--- config.mk ---
export PLATFORM = asap7
export DESIGN_NAME = imem_dmem_port_arbiter
export DESIGN_NICKNAME = d
export VERILOG_FILES = /design/src/rtl/mips32_mem_pkg.sv /design/src/rtl/arb_prio_starve.sv /design/src/rtl/imem_dmem_port_arbiter.sv
export SDC_FILE = /design/constraint.sdc
export NUM_CORES = 1
export LEC_CHECK = 0
export BUFFER_PORTS_ARGS = -buffer_cell BUFx2_ASAP7_75t_R
export CORE_UTILIZATION = 47
export CORNER = TC
export DETAILED_ROUTE_END_ITERATION = 8
export GPL_ROUTABILITY_DRIVEN = 0
export MAX_ROUTING_LAYER = M5
export PLACE_DENSITY = 0.78
export SYNTH_ARGS = -nofsm -noshare
export SYNTH_HDL_FRONTEND = slang
export SYNTH_SLANG_ARGS = --single-unit
--- constraint.sdc ---
# times in ps, capacitances in fF
create_clock -name clk -period 248 [get_ports clk]
set_clock_uncertainty 20 [all_clocks]
set_input_delay 0 -clock clk [delete_from_list [all_inputs] [get_ports clk]]
set_output_delay 0 -clock clk [all_outputs]
set_load 0.5 [all_outputs]
--- src/rtl/mips32_mem_pkg.sv ---
// Shared definitions for the unified instruction/data memory port arbiter.
package mips32_mem_pkg;

    localparam int AW_DEF         = 10;
    localparam int DW_DEF         = 32;
    localparam int MEM_LAT_DEF    = 1;
    localparam int STARVE_MAX_DEF = 4;

    localparam logic [1:0] ST_IDLE  = 2'd0;
    localparam logic [1:0] ST_ISSUE = 2'd1;
    localparam logic [1:0] ST_WAIT  = 2'd2;
    localparam logic [1:0] ST_DONE  = 2'd3;

    localparam logic SEL_IF = 1'b0;
    localparam logic SEL_D  = 1'b1;

    typedef struct packed {
        logic sel;
        logic we;
    } req_tag_t;

    // Last value the latency counter reaches in WAIT before the read data is valid.
    function automatic logic [2:0] lat_last(input int lat);
        return 3'(lat - 1);
    endfunction

endpackage

--- src/rtl/arb_prio_starve.sv ---
// Priority select between fetch and data requesters with a saturating
// starvation counter that forces a fetch grant after STARVE_MAX data grants.
module arb_prio_starve
    import mips32_mem_pkg::*;
#(
    parameter int STARVE_MAX = STARVE_MAX_DEF
) (
    input  logic clk,
    input  logic rst_n,
    input  logic arb_en,
    input  logic if_req,
    input  logic d_req,
    output logic sel,
    output logic grant_valid
);

    localparam int CW = $clog2(STARVE_MAX + 1);
    localparam logic [CW-1:0] CNT_MAX = CW'(STARVE_MAX);

    logic [CW-1:0] starve_cnt_r;
    logic          force_if_s;

    // Fetch is forced once it has waited out STARVE_MAX data grants; otherwise data wins.
    always_comb begin
        force_if_s = if_req && (starve_cnt_r == CNT_MAX);
        if (force_if_s) begin
            sel = SEL_IF;
        end else if (d_req) begin
            sel = SEL_D;
        end else begin
            sel = SEL_IF;
        end
        grant_valid = arb_en && (if_req || d_req);
    end

    // Starvation counter: counts data grants that bypassed a pending fetch.
    always_ff @(posedge clk or negedge rst_n) begin
        if (!rst_n) begin
            starve_cnt_r <= {CW{1'b0}};
        end else if (grant_valid) begin
            if ((sel == SEL_IF) || !if_req) begin
                starve_cnt_r <= {CW{1'b0}};
            end else if (starve_cnt_r != CNT_MAX) begin
                starve_cnt_r <= starve_cnt_r + CW'(1);
            end else begin
                starve_cnt_r <= starve_cnt_r;
            end
        end else begin
            starve_cnt_r <= starve_cnt_r;
        end
    end

endmodule

--- src/rtl/imem_dmem_port_arbiter.sv ---
// Shares the single-port unified memory between the fetch (IF) and data (D)
// stages: arbitrate, issue, wait the fixed read latency, return the response.
module imem_dmem_port_arbiter
    import mips32_mem_pkg::*;
#(
    parameter int AW         = AW_DEF,
    parameter int DW         = DW_DEF,
    parameter int MEM_LAT    = MEM_LAT_DEF,
    parameter int STARVE_MAX = STARVE_MAX_DEF
) (
    input  logic          clk,
    input  logic          rst_n,
    input  logic          halt,
    input  logic          if_req,
    input  logic [AW-1:0] if_addr,
    output logic          if_gnt,
    output logic          if_rvalid,
    output logic [DW-1:0] if_rdata,
    input  logic          d_req,
    input  logic          d_we,
    input  logic [AW-1:0] d_addr,
    input  logic [DW-1:0] d_wdata,
    output logic          d_gnt,
    output logic          d_done,
    output logic [DW-1:0] d_rdata,
    output logic          mem_en,
    output logic          mem_we,
    output logic [AW-1:0] mem_addr,
    output logic [DW-1:0] mem_wdata,
    input  logic [DW-1:0] mem_rdata,
    output logic          busy
);

    localparam logic [2:0] LAT_LAST = lat_last(MEM_LAT);

    logic [1:0]    state_r;
    logic [1:0]    state_nxt_s;
    logic [2:0]    lat_cnt_r;
    req_tag_t      tag_r;
    logic          arb_en_s;
    logic          sel_s;
    logic          grant_valid_s;
    logic          win_we_s;
    logic [AW-1:0] win_addr_s;
    logic [DW-1:0] win_wdata_s;
    logic          rsp_last_s;

    arb_prio_starve #(
        .STARVE_MAX(STARVE_MAX)
    ) u_arb (
        .clk        (clk),
        .rst_n      (rst_n),
        .arb_en     (arb_en_s),
        .if_req     (if_req),
        .d_req      (d_req),
        .sel        (sel_s),
        .grant_valid(grant_valid_s)
    );

    // Winner's request fields and the last-WAIT-cycle strobe.
    always_comb begin
        arb_en_s   = (state_r == ST_IDLE) && !halt;
        rsp_last_s = (state_r == ST_WAIT) && (lat_cnt_r == LAT_LAST);
        if (sel_s == SEL_D) begin
            win_we_s    = d_we;
            win_addr_s  = d_addr;
            win_wdata_s = d_wdata;
        end else begin
            win_we_s    = 1'b0;
            win_addr_s  = if_addr;
            win_wdata_s = {DW{1'b0}};
        end
    end

    // Next-state logic for the access sequencer.
    always_comb begin
        state_nxt_s = state_r;
        case (state_r)
            ST_IDLE: begin
                if (grant_valid_s) begin
                    state_nxt_s = ST_ISSUE;
                end else begin
                    state_nxt_s = ST_IDLE;
                end
            end
            ST_ISSUE: begin
                if (tag_r.we) begin
                    state_nxt_s = ST_DONE;
                end else begin
                    state_nxt_s = ST_WAIT;
                end
            end
            ST_WAIT: begin
                if (lat_cnt_r == LAT_LAST) begin
                    state_nxt_s = ST_DONE;
                end else begin
                    state_nxt_s = ST_WAIT;
                end
            end
            ST_DONE: state_nxt_s = ST_IDLE;
            default: state_nxt_s = ST_IDLE;
        endcase
    end

    // State, latency counter and latched winner tag.
    always_ff @(posedge clk or negedge rst_n) begin
        if (!rst_n) begin
            state_r   <= ST_IDLE;
            lat_cnt_r <= 3'd0;
            tag_r     <= '{sel: SEL_IF, we: 1'b0};
        end else begin
            state_r <= state_nxt_s;
            if ((state_r == ST_WAIT) && (lat_cnt_r != LAT_LAST)) begin
                lat_cnt_r <= lat_cnt_r + 3'd1;
            end else begin
                lat_cnt_r <= 3'd0;
            end
            if (grant_valid_s) begin
                tag_r <= '{sel: sel_s, we: win_we_s};
            end else begin
                tag_r <= tag_r;
            end
        end
    end

    // Registered grant, memory strobe and response outputs.
    always_ff @(posedge clk or negedge rst_n) begin
        if (!rst_n) begin
            if_gnt    <= 1'b0;
            d_gnt     <= 1'b0;
            mem_en    <= 1'b0;
            mem_we    <= 1'b0;
            mem_addr  <= {AW{1'b0}};
            mem_wdata <= {DW{1'b0}};
            if_rvalid <= 1'b0;
            if_rdata  <= {DW{1'b0}};
            d_done    <= 1'b0;
            d_rdata   <= {DW{1'b0}};
            busy      <= 1'b0;
        end else begin
            if_gnt <= grant_valid_s && (sel_s == SEL_IF);
            d_gnt  <= grant_valid_s && (sel_s == SEL_D);
            mem_en <= grant_valid_s;
            mem_we <= grant_valid_s && win_we_s;
            if (grant_valid_s) begin
                mem_addr  <= win_addr_s;
                mem_wdata <= win_wdata_s;
            end else begin
                mem_addr  <= mem_addr;
                mem_wdata <= mem_wdata;
            end
            // Stores complete straight out of ISSUE; reads complete at the end of WAIT.
            if_rvalid <= rsp_last_s && (tag_r.sel == SEL_IF);
            d_done    <= (rsp_last_s && (tag_r.sel == SEL_D)) ||
                         ((state_r == ST_ISSUE) && tag_r.we);
            if (rsp_last_s && (tag_r.sel == SEL_IF)) begin
                if_rdata <= mem_rdata;
            end else begin
                if_rdata <= if_rdata;
            end
            if (rsp_last_s && (tag_r.sel == SEL_D)) begin
                d_rdata <= mem_rdata;
            end else begin
                d_rdata <= d_rdata;
            end
            busy <= (state_nxt_s != ST_IDLE);
        end
    end

endmodule
-- After elaboration in Yosys (flattened, before gate mapping)
Index checks and enable logic that the tools add are counted.
- register bits: 123
- bits of input ports: 90
- output and inout port bits: 113
- logic and storage cells: 59
- $add $sub $neg: 2
- equal/unequal tests: 5
- mux-type cells: 12
- bitwise logic cells: 2
- reduce and logical (&&, ||, !) cells: 22
- operator list (kind ; number):
    $mux W32 ; 1
    $logic_and A1 B1 Y1 ; 11
    $mux W10 ; 1
    $mux W3 ; 3
    $pmux W2 S4 ; 1
    $add A3 B1 Y3 const B ; 2
    $mux W1 ; 6
    $eq A2 B2 Y1 const B ; 2
    $reduce_bool A2 Y1 ; 2
    $eq A3 B3 Y1 const B ; 1
    $logic_not A3 Y1 ; 1
    $logic_or A1 B1 Y1 ; 3
    $ne A3 B3 Y1 const B ; 1
    $reduce_bool A3 Y1 ; 1
    $eq A2 B1 Y1 const B ; 1
    $logic_not A1 Y1 ; 2
    $logic_not A2 Y1 ; 1
    $not A1 Y1 ; 2
    $reduce_and A2 Y1 ; 1

-- Depth between registers and ports, before layout
Gate-level depths: netlist of the first run.
- word-level depth: 7
- depth in mapped cells: 7
- depth with buffers taken out: 5

-- Cells and area by module
Synthesis of the first run repeated with hierarchy kept, for this count alone.
- cells, all modules: 554
- area total of the unflattened synthesis: 82.858 µm²
- modules (own cells, without submodules) (module ; instances ; cells each ; area an instance (µm²) ; sequential area each (µm²)):
    imem_dmem_port_arbiter ; 1 ; 531 ; 79.971 ; 45.490
    arb_prio_starve ; 1 ; 23 ; 2.887 ; 1.137

-- Worst setup path after synthesis of the first run
OpenSTA, ideal clock, no wires.
- kind: reg-to-reg
- start: reg u_arb.starve_cnt_r[0]
- end: reg mem_wdata[11]
- library setup time: 18.9 ps
- data arrival time: 224.2 ps
- required time: 209.1 ps
- slack: -15.1 ps
- stages on the path, launching flop included: 7
- buffers on the path: 2
- period minus slack after synthesis: 263.1 ps
- cell sequence: DFFASRHQNx1 INVx2 OR4x1 AND5x1 BUFx6f BUFx3 AO22x2
- longest elaborated chain between the ends: 4
- ends and longest elaborated chain (what ; RTL line ; RTL):
    start: declaration ; arb_prio_starve.sv:20 ; logic [CW-1:0] starve_cnt_r;
    start signal: assignment ; arb_prio_starve.sv:39 ; starve_cnt_r <= {CW{1'b0}};
    start signal: assignment ; arb_prio_starve.sv:42 ; starve_cnt_r <= {CW{1'b0}};
    start signal: assignment ; arb_prio_starve.sv:44 ; starve_cnt_r <= starve_cnt_r + CW'(1);
    $eq A3 B3 Y1 ; arb_prio_starve.sv:25 ; force_if_s = if_req && (starve_cnt_r == CNT_MAX);
    $logic_and A1 B1 Y1 ; arb_prio_starve.sv:25 ;
    $mux W1 ; arb_prio_starve.sv:26 ; if (force_if_s) begin
    $mux W32 ; imem_dmem_port_arbiter.sv:64 ; if (sel_s == SEL_D) begin
    end signal: assignment ; imem_dmem_port_arbiter.sv:134 ; mem_wdata <= {DW{1'b0}};
    end signal: assignment ; imem_dmem_port_arbiter.sv:147 ; mem_wdata <= win_wdata_s;
    end signal: assignment ; imem_dmem_port_arbiter.sv:150 ; mem_wdata <= mem_wdata;
    end: declaration ; imem_dmem_port_arbiter.sv:29 ; output logic [DW-1:0] mem_wdata,
No other way between the ends.
A chain may end at the register's enable or synchronous reset.

-- Worst setup path in the final report of the first run
- start: reg u_arb.starve_cnt_r[0]
- end: reg mem_addr[3]
- longest elaborated chain between the ends: 4
- ends and longest elaborated chain (what ; RTL line ; RTL):
    $eq A3 B3 Y1 ; arb_prio_starve.sv:25 ;
    $logic_and A1 B1 Y1 ; arb_prio_starve.sv:25 ;
    $mux W1 ; arb_prio_starve.sv:26 ;
    $mux W10 ; imem_dmem_port_arbiter.sv:64 ;
    end signal: assignment ; imem_dmem_port_arbiter.sv:133 ; mem_addr <= {AW{1'b0}};
    end signal: assignment ; imem_dmem_port_arbiter.sv:146 ; mem_addr <= win_addr_s;
    end signal: assignment ; imem_dmem_port_arbiter.sv:149 ; mem_addr <= mem_addr;
    end: declaration ; imem_dmem_port_arbiter.sv:28 ; output logic [AW-1:0] mem_addr,
No other way between the ends.

==> results of run 1 <==
==> metrics by stage <==
stage                     power [mW]  hold slack [ps]  util (%)
final                          3.569           -39.58     89.49
after global routing           3.651           -44.82     89.49
after CTS                      3.153           -78.32     75.55
after detailed placement       2.375            2.046     62.04
after global placement         2.353            1.558     62.04
after floorplan                2.002           -41.16         -
==> cells in the final DEF, fill, tap and decap left out, types with 2 or more instances in the layout <==
master                     n
AND2x2_ASAP7_75t_R         4
AND3x1_ASAP7_75t_R         4
AND3x4_ASAP7_75t_R         3
AO21x1_ASAP7_75t_R        11
AO21x2_ASAP7_75t_R        54
AO222x2_ASAP7_75t_R       10
AO22x1_ASAP7_75t_R         4
AO22x2_ASAP7_75t_R        30
AO32x1_ASAP7_75t_R         2
BUFx10_ASAP7_75t_R        20
BUFx12f_ASAP7_75t_R       10
BUFx16f_ASAP7_75t_R        3
BUFx2_ASAP7_75t_R        627
BUFx3_ASAP7_75t_R         28
BUFx4_ASAP7_75t_R          3
BUFx6f_ASAP7_75t_R        14
BUFx8_ASAP7_75t_R          6
DFFASRHQNx1_ASAP7_75t_R  123
INVx1_ASAP7_75t_R        121
INVx2_ASAP7_75t_R          2
INVx3_ASAP7_75t_R          5
NAND2x1_ASAP7_75t_R        2
NOR2x1_ASAP7_75t_R        25
NOR2x2_ASAP7_75t_R        39
OA21x2_ASAP7_75t_R         3
OR3x1_ASAP7_75t_R          2
OR4x1_ASAP7_75t_R          3
TIEHIx1_ASAP7_75t_R      123
XOR2x2_ASAP7_75t_R         3
==> worst max-delay path, cell delays in order (launching register included) <==
cell	delay, ps
DFFASRHQNx1_ASAP7_75t_R	67
INVx2_ASAP7_75t_R	12
OR4x1_ASAP7_75t_R	44
AND5x2_ASAP7_75t_R	41
BUFx6f_ASAP7_75t_R	30
AO222x2_ASAP7_75t_R	41
==> synth_stat cells (all sizes together) <==
cell,n,area [um^2]
INV,124,5.453
DFFASRHQN,123,46.63
AO21,65,6.474
NOR2,64,5.599
AO22,34,4.870
BUF,27,3.689
AO222,10,1.750
AND3,6,0.5249
AND2,4,0.3499
OA21,3,0.3062
OR3,3,0.2624
OR4,3,0.3062
XOR2,3,0.4811
AND4,2,0.2041
AO32,2,0.2333
NAND2,2,0.1750
AND5,1,0.1166
AOI21,1,0.1166
OA211,1,0.1166
OAI21,1,0.1166
OR2,1,0.08748
TIEHI,1,0.04374
==> how the worst min path moves through the flow <==
| stage | startpoint | end | slack, ps | cells past startpoint |
|---|---|---|---|---|
| 6_report | if_addr[1] | mem_addr[1] | -40 | 4 |
| 5_1_grt | d_addr[2] | mem_addr[2] | -45 | 4 |
| 3_5_place_dp | rst_n | d_rdata[31] | 2 | 1 |
| 3_3_place_gp | rst_n | d_rdata[31] | 2 | 1 |
| 4_1_cts | mem_rdata[23] | if_rdata[23] | -78 | 2 |
| 2_1_floorplan | rst_n | busy | -41 | 0 |
==> area by class of cell <==
class / count / area [um^2] / area share [%]
clock inverter: 4 / 0.2916 / 0.2006
tie: 123 / 5.380 / 3.702
clock buffer: 28 / 5.045 / 3.471
sequential: 123 / 46.63 / 32.08
tap: 94 / 2.741 / 1.886
inverter: 124 / 5.482 / 3.772
timing repair buffer: 685 / 54.73 / 37.66
multi-input combinational: 207 / 25.03 / 17.23
==> power groups by stage <==
stage	clock [mW]	sequential (mW)	combinational, mW
detailed placement	0	1.12	1.25
CTS	0.645	1.11	1.40
global route	0.674	1.17	1.81
finish	0.657	1.16	1.75
floorplan	0	1.10	0.902
global placement	0	1.12	1.23
==> state kept, by name (all words and copies together) (netlist names) <==
name                cells
d_gnt                   1
lat_cnt_r               3
d_rdata                32
busy                    1
mem_addr               10
tag_r                   2
mem_wdata              32
mem_we                  1
state_r                 2
if_rdata               32
u_arb.starve_cnt_r      3
d_done                  1
if_gnt                  1
if_rvalid               1
mem_en                  1
==> layer usage <==
layer  vias up  wire length [um]
M7           -                 0
M6           0                 0
M5           0               118
M4         132               458
M3         999              1685
M2        4557               876
M1        2989                 -
==> timing repair <==
action	4_1_cts	5_1_grt
setup buffers	5	8
hold buffers	190	233
hold endpoints to repair	240	89
gates cloned	8	13
endpoints found under the setup margin	111	101
pin swaps	5	12
gates resized for setup	29	59
==> cell families (layout without fill, tap and decap cells) <==
logic type / Yosys count / count (layout) / synth area share [%]
buffers and inverters: 151 / 841 / 11.73
flip-flops: 123 / 123 / 59.85
AO/OA/AOI/OAI: 117 / 117 / 17.95
AND/OR/NAND/NOR: 86 / 87 / 9.789
XOR/XNOR: 3 / 3 / 0.6176
other: 1 / 123 / 0.05615
==> tab_implementation.tex, run 1 <==
\begin{tabular}{lr}
\hline
Metric & Value \\
\hline
\multicolumn{2}{l}{\textbf{Power}} \\
\quad Sw Share & 33.29\% \\
\quad Psw & 1.188 mW \\
\quad Share of total power in sequential cells & 32.5\% \\
\quad Combinational share of power & 49.1\% \\
\quad Clock share of power & 18.4\% \\
\quad Leakage & 115.3 nW \\
\quad Internal power & 2.381 mW \\
\quad VDD IR max & 9368 uV \\
\quad Power Density & 24560 mW/mm\^{}2 \\
\multicolumn{2}{l}{\textbf{Placement}} \\
\quad Count of buffers inserted at the top-level ports & 202 \\
\quad Placed Instance Area & 100.8 um\^{}2 \\
\quad Final HPWL DP & 1.254 mm \\
\quad Number of placed cells counting well taps & 900 \\
\quad Worst Setup Slack post-DPL & -24.29 ps \\
\multicolumn{2}{l}{\textbf{Synthesis}} \\
\quad Mapped Avg Cell Area & 0.1620 um\^{}2 \\
\quad Synth unique cells & 28 \\
\quad Total of warnings raised by yosys & 1 \\
\quad Cells after synthesis & 481 \\
\quad Share of the yosys chip area belonging to registers & 59.85\% \\
\quad Netlist area before placement & 77.90 um\^{}2 \\
\quad Post-synthesis sequential element count & 123 \\
\multicolumn{2}{l}{\textbf{Timing}} \\
\quad Transition time of the tightest slew-check pin & 200.8 ps \\
\quad Relative slew margins & 37.24\% \\
\quad Highest Clock Rate & 3742 MHz \\
\quad Total setup violations reported at the end of the flow & 107 \\
\quad Number of max-slew violations in the final report & 0 \\
\quad Hold Worst Slack & -39.58 ps \\
\quad Final worst slack & -19.23 ps \\
\quad Final number of hold-violating endpoints & 10 \\
\quad Shortest clock period the worst path allows after layout & 267.2 ps \\
\quad Post-route setup TNS & -1147 ps \\
\quad Setup repair after global routing missed its margin & yes \\
\quad Post-route fraction of the period consumed by the critical path & 107.8\% \\
\multicolumn{2}{l}{\textbf{Setup path}} \\
\quad Setup slack of the worst register-to-register path & -19 ps \\
\quad R2r worst-path depth & 5 \\
\quad Worst path arrival time & 322 ps \\
\quad Critical path destination & mem\_addr[3] \\
\quad Reg-to-Reg End & mem\_addr[3] \\
\quad Critical path capture point type & flop \\
\quad Largest driver fanout on the critical path & 8 \\
\quad Startpoint of the worst setup timing path & u\_arb.starve\_cnt\_r[0] \\
\quad Crit path kind & flop to flop \\
\quad R2R Path Start & u\_arb.starve\_cnt\_r[0] \\
\quad Required time reported for the critical path endpoint & 303 ps \\
\quad Startpoint type of the worst setup path & flop \\
\multicolumn{2}{l}{\textbf{Clock network}} \\
\quad Number of clock sinks & 123 \\
\quad Maximum buffer depth of the clock tree & 2 \\
\quad CTS tree & built \\
\quad Number of buffers added by the clock tree synthesis step & 17 \\
\quad Clock H-tree levels & 4 \\
\quad Clock input transition at the sequential cells of the worst setup and hold paths & 14 ps \\
\quad CTS Root Cell & BUFx4\_ASAP7\_75t\_R \\
\quad Clock latency at the later pin of the worst-skew pair & 83 ps \\
\multicolumn{2}{l}{\textbf{GRT}} \\
\quad M3 routing resource usage after global routing & 25.64\% \\
\quad M2 usage in global routing & 25.63\% \\
\quad Global-route layer with the greatest usage & M3 \\
\quad Number of global-route vias before repair & 6783 \\
\quad Maximum number of pins on one net before global-route repair & 42 \\
\quad First-pass GRT wire length & 3.460 mm \\
\quad Overall fraction of global-route tracks in use & 15.93\% \\
\quad Overflow left after global routing & 0 \\
\quad GR M4 Demand/Resource & 4.707\% \\
\multicolumn{2}{l}{\textbf{Routing}} \\
\quad Detail-routed net length per standard cell & 2.261 um \\
\quad Number of DRC markers after the initial detailed-route iteration & 223 \\
\quad Residual DRC & 0 \\
\quad Router iterations before antenna repair & 6 \\
\quad Drt via density & 6.251 \\
\quad Total number of vias & 8677 \\
\quad Antenna Violating Nets Remaining & 0 \\
\quad Detailed Route WL & 3.138 mm \\
\multicolumn{2}{l}{\textbf{Finish}} \\
\quad Final antenna diode count & 0 \\
\quad Number of nets in the layout & 1371 \\
\quad Number of standard cells in the final layout excluding fillers & 1388 \\
\quad Fillers & 435 \\
\quad Design area & 145.3 um\^{}2 \\
\quad Ratio of cells with drive above 1 in the final layout & 67.31\% \\
\quad Area growth from synthesis to layout & 86.56\% \\
\multicolumn{2}{l}{\textbf{Run status}} \\
\quad Violations in the final reports & negative hold slack, negative setup slack \\
\quad Outcome & finished with violations \\
\multicolumn{2}{l}{\textbf{Die}} \\
\quad Core Area & 162.4 um\^{}2 \\
\quad Die width & 14.87 um \\
\quad Count of boundary I/O pins & 203 \\
\quad Die extent in y & 14.87 um \\
\quad Die footprint & 221.2 um\^{}2 \\
\quad Initial standard-cell utilization of the core & 47.97\% \\
\quad Number of placement rows & 47 \\
\multicolumn{2}{l}{\textbf{Min path}} \\
\quad Path class of the lowest-slack min-delay path & primary input to flop \\
\multicolumn{2}{l}{\textbf{Job}} \\
\quad Max-capacitance violation count & 0 \\
\hline
\end{tabular}
(Power assumes the default switching activity.)
==> run 2, diff against run 1 <==
--- a/config.mk
+++ b/config.mk
@@ -6,12 +6,13 @@
 export NUM_CORES = 1
 export LEC_CHECK = 0
 export BUFFER_PORTS_ARGS = -buffer_cell BUFx2_ASAP7_75t_R
-export CORE_UTILIZATION = 47
+export CORE_UTILIZATION = 45
 export CORNER = TC
 export DETAILED_ROUTE_END_ITERATION = 8
 export GPL_ROUTABILITY_DRIVEN = 0
 export MAX_ROUTING_LAYER = M5
-export PLACE_DENSITY = 0.78
+export PLACE_DENSITY = 0.76
 export SYNTH_ARGS = -nofsm -noshare
 export SYNTH_HDL_FRONTEND = slang
 export SYNTH_SLANG_ARGS = --single-unit
+export TNS_END_PERCENT = 20
==> tab_implementation.tex, run 2 (synthesized netlist as in run 1, its figures left out) <==
\begin{tabular}{lr}
\hline
Metric & Value \\
\hline
\multicolumn{2}{l}{\textbf{Run status}} \\
\quad Outcome & finished with violations \\
\quad Violations in the final reports & negative hold slack, negative setup slack \\
\multicolumn{2}{l}{\textbf{GRT}} \\
\quad Overflow left after global routing & 0 \\
\quad First-pass GRT wire length & 3.322 mm \\
\quad Maximum number of pins on one net before global-route repair & 52 \\
\quad Overall fraction of global-route tracks in use & 14.82\% \\
\quad Number of global-route vias before repair & 6710 \\
\multicolumn{2}{l}{\textbf{Routing}} \\
\quad Number of DRC markers after the initial detailed-route iteration & 240 \\
\quad WL M4 & 390 um \\
\quad Total number of vias & 8105 \\
\quad M2 layer wirelength in the final routing & 853 um \\
\quad Antenna Violating Nets Remaining & 0 \\
\quad Length of routed M3 wiring & 1.435 mm \\
\quad Drt via density & 6.008 \\
\quad Detail-routed net length per standard cell & 2.056 um \\
\quad Residual DRC & 0 \\
\quad Router iterations before antenna repair & 4 \\
\quad Detailed Route WL & 2.773 mm \\
\multicolumn{2}{l}{\textbf{Clock network}} \\
\quad Number of clock sinks & 123 \\
\quad Clock latency at the later pin of the worst-skew pair & 84 ps \\
\quad Clock H-tree levels & 4 \\
\quad Clock input transition at the sequential cells of the worst setup and hold paths & 14 ps \\
\quad Maximum buffer depth of the clock tree & 2 \\
\quad CTS Root Cell & BUFx4\_ASAP7\_75t\_R \\
\quad CTS tree & built \\
\quad Number of buffers added by the clock tree synthesis step & 17 \\
\multicolumn{2}{l}{\textbf{Finish}} \\
\quad Final Core Density & 80.79\% \\
\quad Number of nets in the layout & 1332 \\
\quad Most common cell after layout, fill and taps aside & BUFx2\_ASAP7\_75t\_R \\
\quad Area growth from synthesis to layout & 76.36\% \\
\quad Top library cells by usage in the layout, fill and taps aside & BUFx2\_ASAP7\_75t\_R, DFFASRHQNx1\_ASAP7\_75t\_R, TIEHIx1\_ASAP7\_75t\_R, INVx1\_ASAP7\_75t\_R, NOR2x1\_ASAP7\_75t\_R \\
\quad Final antenna diode count & 0 \\
\quad Top flop regs & d\_rdata (32), if\_rdata (32), mem\_wdata (32) \\
\quad Ratio of cells with drive above 1 in the final layout & 63.13\% \\
\multicolumn{2}{l}{\textbf{Power}} \\
\quad Total Power Consumption & 3.248 mW \\
\quad Combinational share of power & 45.2\% \\
\quad Power Density & 23640 mW/mm\^{}2 \\
\quad Clock share of power & 20.2\% \\
\quad Share of total power in sequential cells & 34.6\% \\
\quad Internal power & 2.209 mW \\
\quad Psw & 1.039 mW \\
\quad Sw Share & 31.99\% \\
\quad VDD IR max & 7641 uV \\
\quad Leakage & 102.2 nW \\
\multicolumn{2}{l}{\textbf{Timing}} \\
\quad Final number of hold-violating endpoints & 10 \\
\quad Number of max-slew violations in the final report & 0 \\
\quad Hold Worst Slack & -41.13 ps \\
\quad Setup repair after global routing missed its margin & yes \\
\quad Transition time of the tightest slew-check pin & 160.1 ps \\
\quad Post-route fraction of the period consumed by the critical path & 107.1\% \\
\quad Shortest clock period the worst path allows after layout & 265.6 ps \\
\quad Relative slew margins & 49.96\% \\
\quad Highest Clock Rate & 3765 MHz \\
\quad Final worst slack & -17.60 ps \\
\quad Total setup violations reported at the end of the flow & 48 \\
\multicolumn{2}{l}{\textbf{Die}} \\
\quad Die width & 15.16 um \\
\quad Die footprint & 229.7 um\^{}2 \\
\quad Core Area & 170.1 um\^{}2 \\
\quad Die extent in y & 15.16 um \\
\quad Count of boundary I/O pins & 203 \\
\quad Initial standard-cell utilization of the core & 45.81\% \\
\quad Number of placement rows & 48 \\
\multicolumn{2}{l}{\textbf{Setup path}} \\
\quad Largest driver fanout on the critical path & 9 \\
\quad Critical path capture point type & flop \\
\quad Worst path arrival time & 321 ps \\
\quad Required time reported for the critical path endpoint & 303 ps \\
\quad Crit path kind & flop to flop \\
\quad Startpoint type of the worst setup path & flop \\
\multicolumn{2}{l}{\textbf{Job}} \\
\quad Max-capacitance violation count & 0 \\
\multicolumn{2}{l}{\textbf{Min path}} \\
\quad Path class of the lowest-slack min-delay path & primary input to flop \\
\multicolumn{2}{l}{\textbf{Placement}} \\
\quad Final HPWL DP & 1.276 mm \\
\quad Count of buffers inserted at the top-level ports & 202 \\
\hline
\end{tabular}
[run 2: cell type report]
class,instances,area (um^2)
Clock buffer,27,5.059
Clock inverter,3,0.2479
Fill cell,593,32.67
Inverter,124,5.482
Multi-Input combinational cell,206,22.54
Sequential cell,123,46.63
Tap cell,96,2.799
Tie cell,123,5.380
Timing Repair Buffer,647,49.25
[run 2: timing repair]
action                                  4_1_cts  5_1_grt
pin swaps                                     3        3
gates cloned                                  4        0
endpoints found under the setup margin      111       80
resized for setup                            20        8
hold buffers                                188      227
hold endpoints to repair                    240       85
setup buffers                                 2        0
[run 2: final timing paths]
path                                        from             to  slack, ps  cells after the start
max                        u_arb.starve_cnt_r[1]    mem_addr[9]        -18                      5
max reg2reg                u_arb.starve_cnt_r[1]    mem_addr[9]        -18                      5
max in group asynchronous                  rst_n  mem_wdata[23]         49                      8
min reg2reg                        mem_wdata[27]  mem_wdata[27]         52                      2
min                                    d_addr[1]    mem_addr[1]        -41                      4
min in group asynchronous                  rst_n     d_rdata[5]         17                      7
[run 2: metrics by stage]
step	TNS (ps)	cell area (um^2)	cells	setup WS [ps]
after floorplan	-641.0	83.50	603	-8.069
after global placement	-608.1	99.95	898	-13.81
after detailed placement	-903.3	99.95	898	-19.69
after CTS	-198.2	120.6	1122	-9.639
after global routing	-790.2	137.4	1349	-21.70
final	-572.5	137.4	1349	-17.60
[run 2: per-layer routing]
layer  vias up  global-route usage, %  part of all wire, %
M1        2907                      -                    -
M2        4252                  24.17                   31
M3         837                  23.69                   52
M4         109                  4.416                   14
M5           0                  3.411                  3.4
M6           0                      -                    0
M7           -                      -                    0
[run 2: worst max-delay path: stages (launching register included)]
cell,delay (ps)
DFFASRHQNx1_ASAP7_75t_R,65
INVx2_ASAP7_75t_R,14
OR4x1_ASAP7_75t_R,48
AND5x2_ASAP7_75t_R,38
BUFx12f_ASAP7_75t_R,26
AO222x2_ASAP7_75t_R,43
[run 2: power groups by stage]
stage	registers, mW	logic (mW)	clock network, mW
detailed placement	1.12	1.23	0
floorplan	1.09	0.886	0
CTS	1.11	1.34	0.652
global route	1.13	1.52	0.677
global placement	1.11	1.22	0
finish	1.12	1.47	0.657
==> run 3, diff against run 2 <==
--- a/config.mk
+++ b/config.mk
@@ -8,11 +8,15 @@
 export BUFFER_PORTS_ARGS = -buffer_cell BUFx2_ASAP7_75t_R
 export CORE_UTILIZATION = 45
 export CORNER = TC
+export CTS_CLUSTER_DIAMETER = 8
+export CTS_CLUSTER_SIZE = 28
 export DETAILED_ROUTE_END_ITERATION = 8
 export GPL_ROUTABILITY_DRIVEN = 0
 export MAX_ROUTING_LAYER = M5
-export PLACE_DENSITY = 0.76
+export PLACE_DENSITY = 0.75
 export SYNTH_ARGS = -nofsm -noshare
 export SYNTH_HDL_FRONTEND = slang
+export SYNTH_HIERARCHICAL = 1
+export SYNTH_MINIMUM_KEEP_SIZE = 0
 export SYNTH_SLANG_ARGS = --single-unit
 export TNS_END_PERCENT = 20
==> tab_implementation.tex, run 3 <==
\begin{tabular}{lr}
\hline
Metric & Value \\
\hline
\multicolumn{2}{l}{\textbf{Finish}} \\
\quad Most common cell after layout, fill and taps aside & BUFx2\_ASAP7\_75t\_R \\
\quad Number of nets in the layout & 1388 \\
\quad Number of standard cells in the final layout excluding fillers & 1409 \\
\quad Top flop regs & d\_rdata (32), if\_rdata (32), mem\_wdata (32) \\
\quad Area growth from synthesis to layout & 71.14\% \\
\quad Ratio of cells with drive above 1 in the final layout & 58.89\% \\
\quad Top library cells by usage in the layout, fill and taps aside & BUFx2\_ASAP7\_75t\_R, INVx1\_ASAP7\_75t\_R, DFFASRHQNx1\_ASAP7\_75t\_R, TIEHIx1\_ASAP7\_75t\_R, OA21x2\_ASAP7\_75t\_R \\
\quad Final antenna diode count & 0 \\
\multicolumn{2}{l}{\textbf{Timing}} \\
\quad Total setup violations reported at the end of the flow & 50 \\
\quad Final number of hold-violating endpoints & 2 \\
\quad Final worst slack & -21.13 ps \\
\quad Shortest clock period the worst path allows after layout & 269.1 ps \\
\quad Number of max-slew violations in the final report & 0 \\
\quad Setup repair after global routing missed its margin & yes \\
\quad Post-route fraction of the period consumed by the critical path & 108.5\% \\
\quad Transition time of the tightest slew-check pin & 182.0 ps \\
\quad Hold Worst Slack & -4.049 ps \\
\quad Highest Clock Rate & 3716 MHz \\
\quad Relative slew margins & 43.14\% \\
\multicolumn{2}{l}{\textbf{GRT}} \\
\quad Number of global-route vias before repair & 7308 \\
\quad Maximum number of pins on one net before global-route repair & 36 \\
\quad Overall fraction of global-route tracks in use & 15.34\% \\
\quad Overflow left after global routing & 0 \\
\quad First-pass GRT wire length & 3.679 mm \\
\multicolumn{2}{l}{\textbf{Clock network}} \\
\quad Clock input transition at the sequential cells of the worst setup and hold paths & 15 ps \\
\quad CTS tree & built \\
\quad CTS Root Cell & BUFx4\_ASAP7\_75t\_R \\
\quad Clock latency at the later pin of the worst-skew pair & 83 ps \\
\quad Number of buffers added by the clock tree synthesis step & 17 \\
\quad Number of clock sinks & 123 \\
\quad Clock H-tree levels & 4 \\
\quad Maximum buffer depth of the clock tree & 2 \\
\multicolumn{2}{l}{\textbf{Die}} \\
\quad Initial standard-cell utilization of the core & 46.39\% \\
\quad Die width & 15.57 um \\
\quad Die footprint & 242.4 um\^{}2 \\
\quad Die extent in y & 15.57 um \\
\quad Count of boundary I/O pins & 203 \\
\quad Number of placement rows & 49 \\
\quad Core Area & 178.6 um\^{}2 \\
\multicolumn{2}{l}{\textbf{Power}} \\
\quad Sw Share & 32.96\% \\
\quad Clock share of power & 19.5\% \\
\quad Share of total power in sequential cells & 33.8\% \\
\quad Power Density & 23110 mW/mm\^{}2 \\
\quad Combinational share of power & 46.7\% \\
\quad Internal power & 2.197 mW \\
\quad Psw & 1.080 mW \\
\quad VDD IR max & 7530 uV \\
\quad Leakage & 109.4 nW \\
\multicolumn{2}{l}{\textbf{Setup path}} \\
\quad Startpoint type of the worst setup path & flop \\
\quad Largest driver fanout on the critical path & 11 \\
\quad Critical path capture point type & flop \\
\quad Slowest cell on crit path & DFFASRHQNx1\_ASAP7\_75t\_R \\
\quad Longest individual stage delay on the worst path & 63 ps \\
\quad Crit path kind & flop to flop \\
\quad Cell repeated most along the worst path & BUFx6f\_ASAP7\_75t\_R \\
\quad Worst path arrival time & 314 ps \\
\quad Required time reported for the critical path endpoint & 292 ps \\
\quad R2r worst-path depth & 7 \\
\quad Series of cell instances along the critical path & INVx2, NAND2x1, OA21x2, BUFx6f, BUFx6f, AND3x1, AO21x1 \\
\quad Setup slack of the worst register-to-register path & -21 ps \\
\multicolumn{2}{l}{\textbf{Synthesis}} \\
\quad Post-synthesis sequential element count & 123 \\
\quad Synth unique cells & 31 \\
\quad Top cells by area in the synthesized netlist & DFFASRHQNx1\_ASAP7\_75t\_R, OA21x2\_ASAP7\_75t\_R, OR4x1\_ASAP7\_75t\_R, INVx1\_ASAP7\_75t\_R, AND3x1\_ASAP7\_75t\_R \\
\quad Share of synthesized flip-flops with an asynchronous set or reset & 100.0\% \\
\quad Mapped Avg Cell Area & 0.1496 um\^{}2 \\
\quad Top cell type by total area after synthesis & DFFASRHQNx1\_ASAP7\_75t\_R \\
\quad Cell with the most instances after synthesis & INVx1\_ASAP7\_75t\_R \\
\quad Top flip-flop cell by instance count after synthesis & DFFASRHQNx1\_ASAP7\_75t\_R \\
\quad Netlist area before placement & 82.86 um\^{}2 \\
\quad Cells after synthesis & 554 \\
\quad Share of the yosys chip area belonging to registers & 56.27\% \\
\quad Total of warnings raised by yosys & 33 \\
\quad Post-synth top cells & INVx1\_ASAP7\_75t\_R, DFFASRHQNx1\_ASAP7\_75t\_R, OA21x2\_ASAP7\_75t\_R \\
\quad Area share of the leading cell type in the synthesized netlist & 56.27\% \\
\multicolumn{2}{l}{\textbf{Routing}} \\
\quad Detail-routed net length per standard cell & 2.147 um \\
\quad Drt via density & 6.401 \\
\quad Router iterations before antenna repair & 4 \\
\quad Total number of vias & 9019 \\
\quad Number of DRC markers after the initial detailed-route iteration & 349 \\
\quad Detailed Route WL & 3.025 mm \\
\quad Residual DRC & 0 \\
\quad Antenna Violating Nets Remaining & 0 \\
\multicolumn{2}{l}{\textbf{Placement}} \\
\quad Count of buffers inserted at the top-level ports & 202 \\
\quad Final HPWL DP & 1.430 mm \\
\quad Number of placed cells counting well taps & 972 \\
\multicolumn{2}{l}{\textbf{Run status}} \\
\quad Outcome & finished with violations \\
\quad Violations in the final reports & negative hold slack, negative setup slack \\
\multicolumn{2}{l}{\textbf{Job}} \\
\quad Max-capacitance violation count & 0 \\
\multicolumn{2}{l}{\textbf{Min path}} \\
\quad Path class of the lowest-slack min-delay path & primary input to asynchronous set/reset pin \\
\hline
\end{tabular}
run 3: per-stage QoR:
step                      setup TNS [ps]  instance area (um^2)  util, %  setup WS (ps)  power (mW)
after floorplan                    -1998                 88.66        -         -45.76       1.952
after global placement            -159.2                 106.1    59.38         -5.016       2.406
after detailed placement          -294.6                 106.1    59.38         -7.460       2.418
after CTS                         -87.86                 127.0    71.09         -6.588       3.134
after global routing              -754.3                 141.8    79.40         -25.40       3.367
final                             -573.2                 141.8    79.40         -21.13       3.278
run 3: power groups by stage:
stage	logic [mW]	registers, mW	clock network [mW]
2_1_floorplan	0.855	1.10	0
3_3_place_gp	1.31	1.10	0
3_5_place_dp	1.31	1.10	0
4_1_cts	1.40	1.10	0.637
5_1_grt	1.59	1.12	0.661
6_report	1.53	1.11	0.639
run 3: worst max-delay path, delay by kind of cell (launching register included):
kind | cells | cell delay (ps)
AO/OA/AOI/OAI | 2 | 59
buffers and inverters | 3 | 65
flip-flops | 1 | 63
AND/OR/NAND/NOR | 2 | 41
run 3: what timing repair did:
item	CTS	global route
pin swaps	4	8
hold buffers	202	197
setup buffers	3	0
resized for setup	15	6
endpoints found under the hold margin	239	75
endpoints found under the setup margin	75	79
cloned	1	2
run 3: metal layers:
layer	up-vias	GRT usage, %	wire length [um]	share of wire, %
M7	-	-	0	0
M6	0	-	0	0
M5	0	4.552	182	6.0
M4	180	4.446	403	13
M3	934	23.60	1583	52
M2	4721	25.27	856	28
M1	3184	-	-	-
run 3: path summary, 6_finish.rpt:
kind                                       startpoint             to
worst min register to register            mem_addr[3]    mem_addr[3]
max in group asynchronous                       rst_n  mem_wdata[22]
worst min-delay path                            rst_n    d_rdata[24]
min in group clk                          d_wdata[11]  mem_wdata[11]
worst max register to register  u_arb/starve_cnt_r[2]  mem_wdata[25]
worst max-delay path            u_arb/starve_cnt_r[2]  mem_wdata[25]
run 3: area by class of cell:
class | count | area (um^2)
Tie cell | 123 | 5.380
Clock buffer | 24 | 4.578
Inverter | 133 | 5.919
Tap cell | 98 | 2.858
Timing Repair Buffer | 644 | 49.31
Multi-Input combinational cell | 256 | 26.48
Fill cell | 645 | 36.80
Sequential cell | 123 | 46.63
Clock inverter | 8 | 0.6561
run 3: kinds of logic after synthesis:
group                     share of synthesized area (%)
other                                            0.1056
and+or+nand+nor                                   14.87
buffers and inverters                             12.16
xor gates and xnor gates                         0.3871
AOI/OAI and AO/OA                                 16.21
DFF                                               56.27
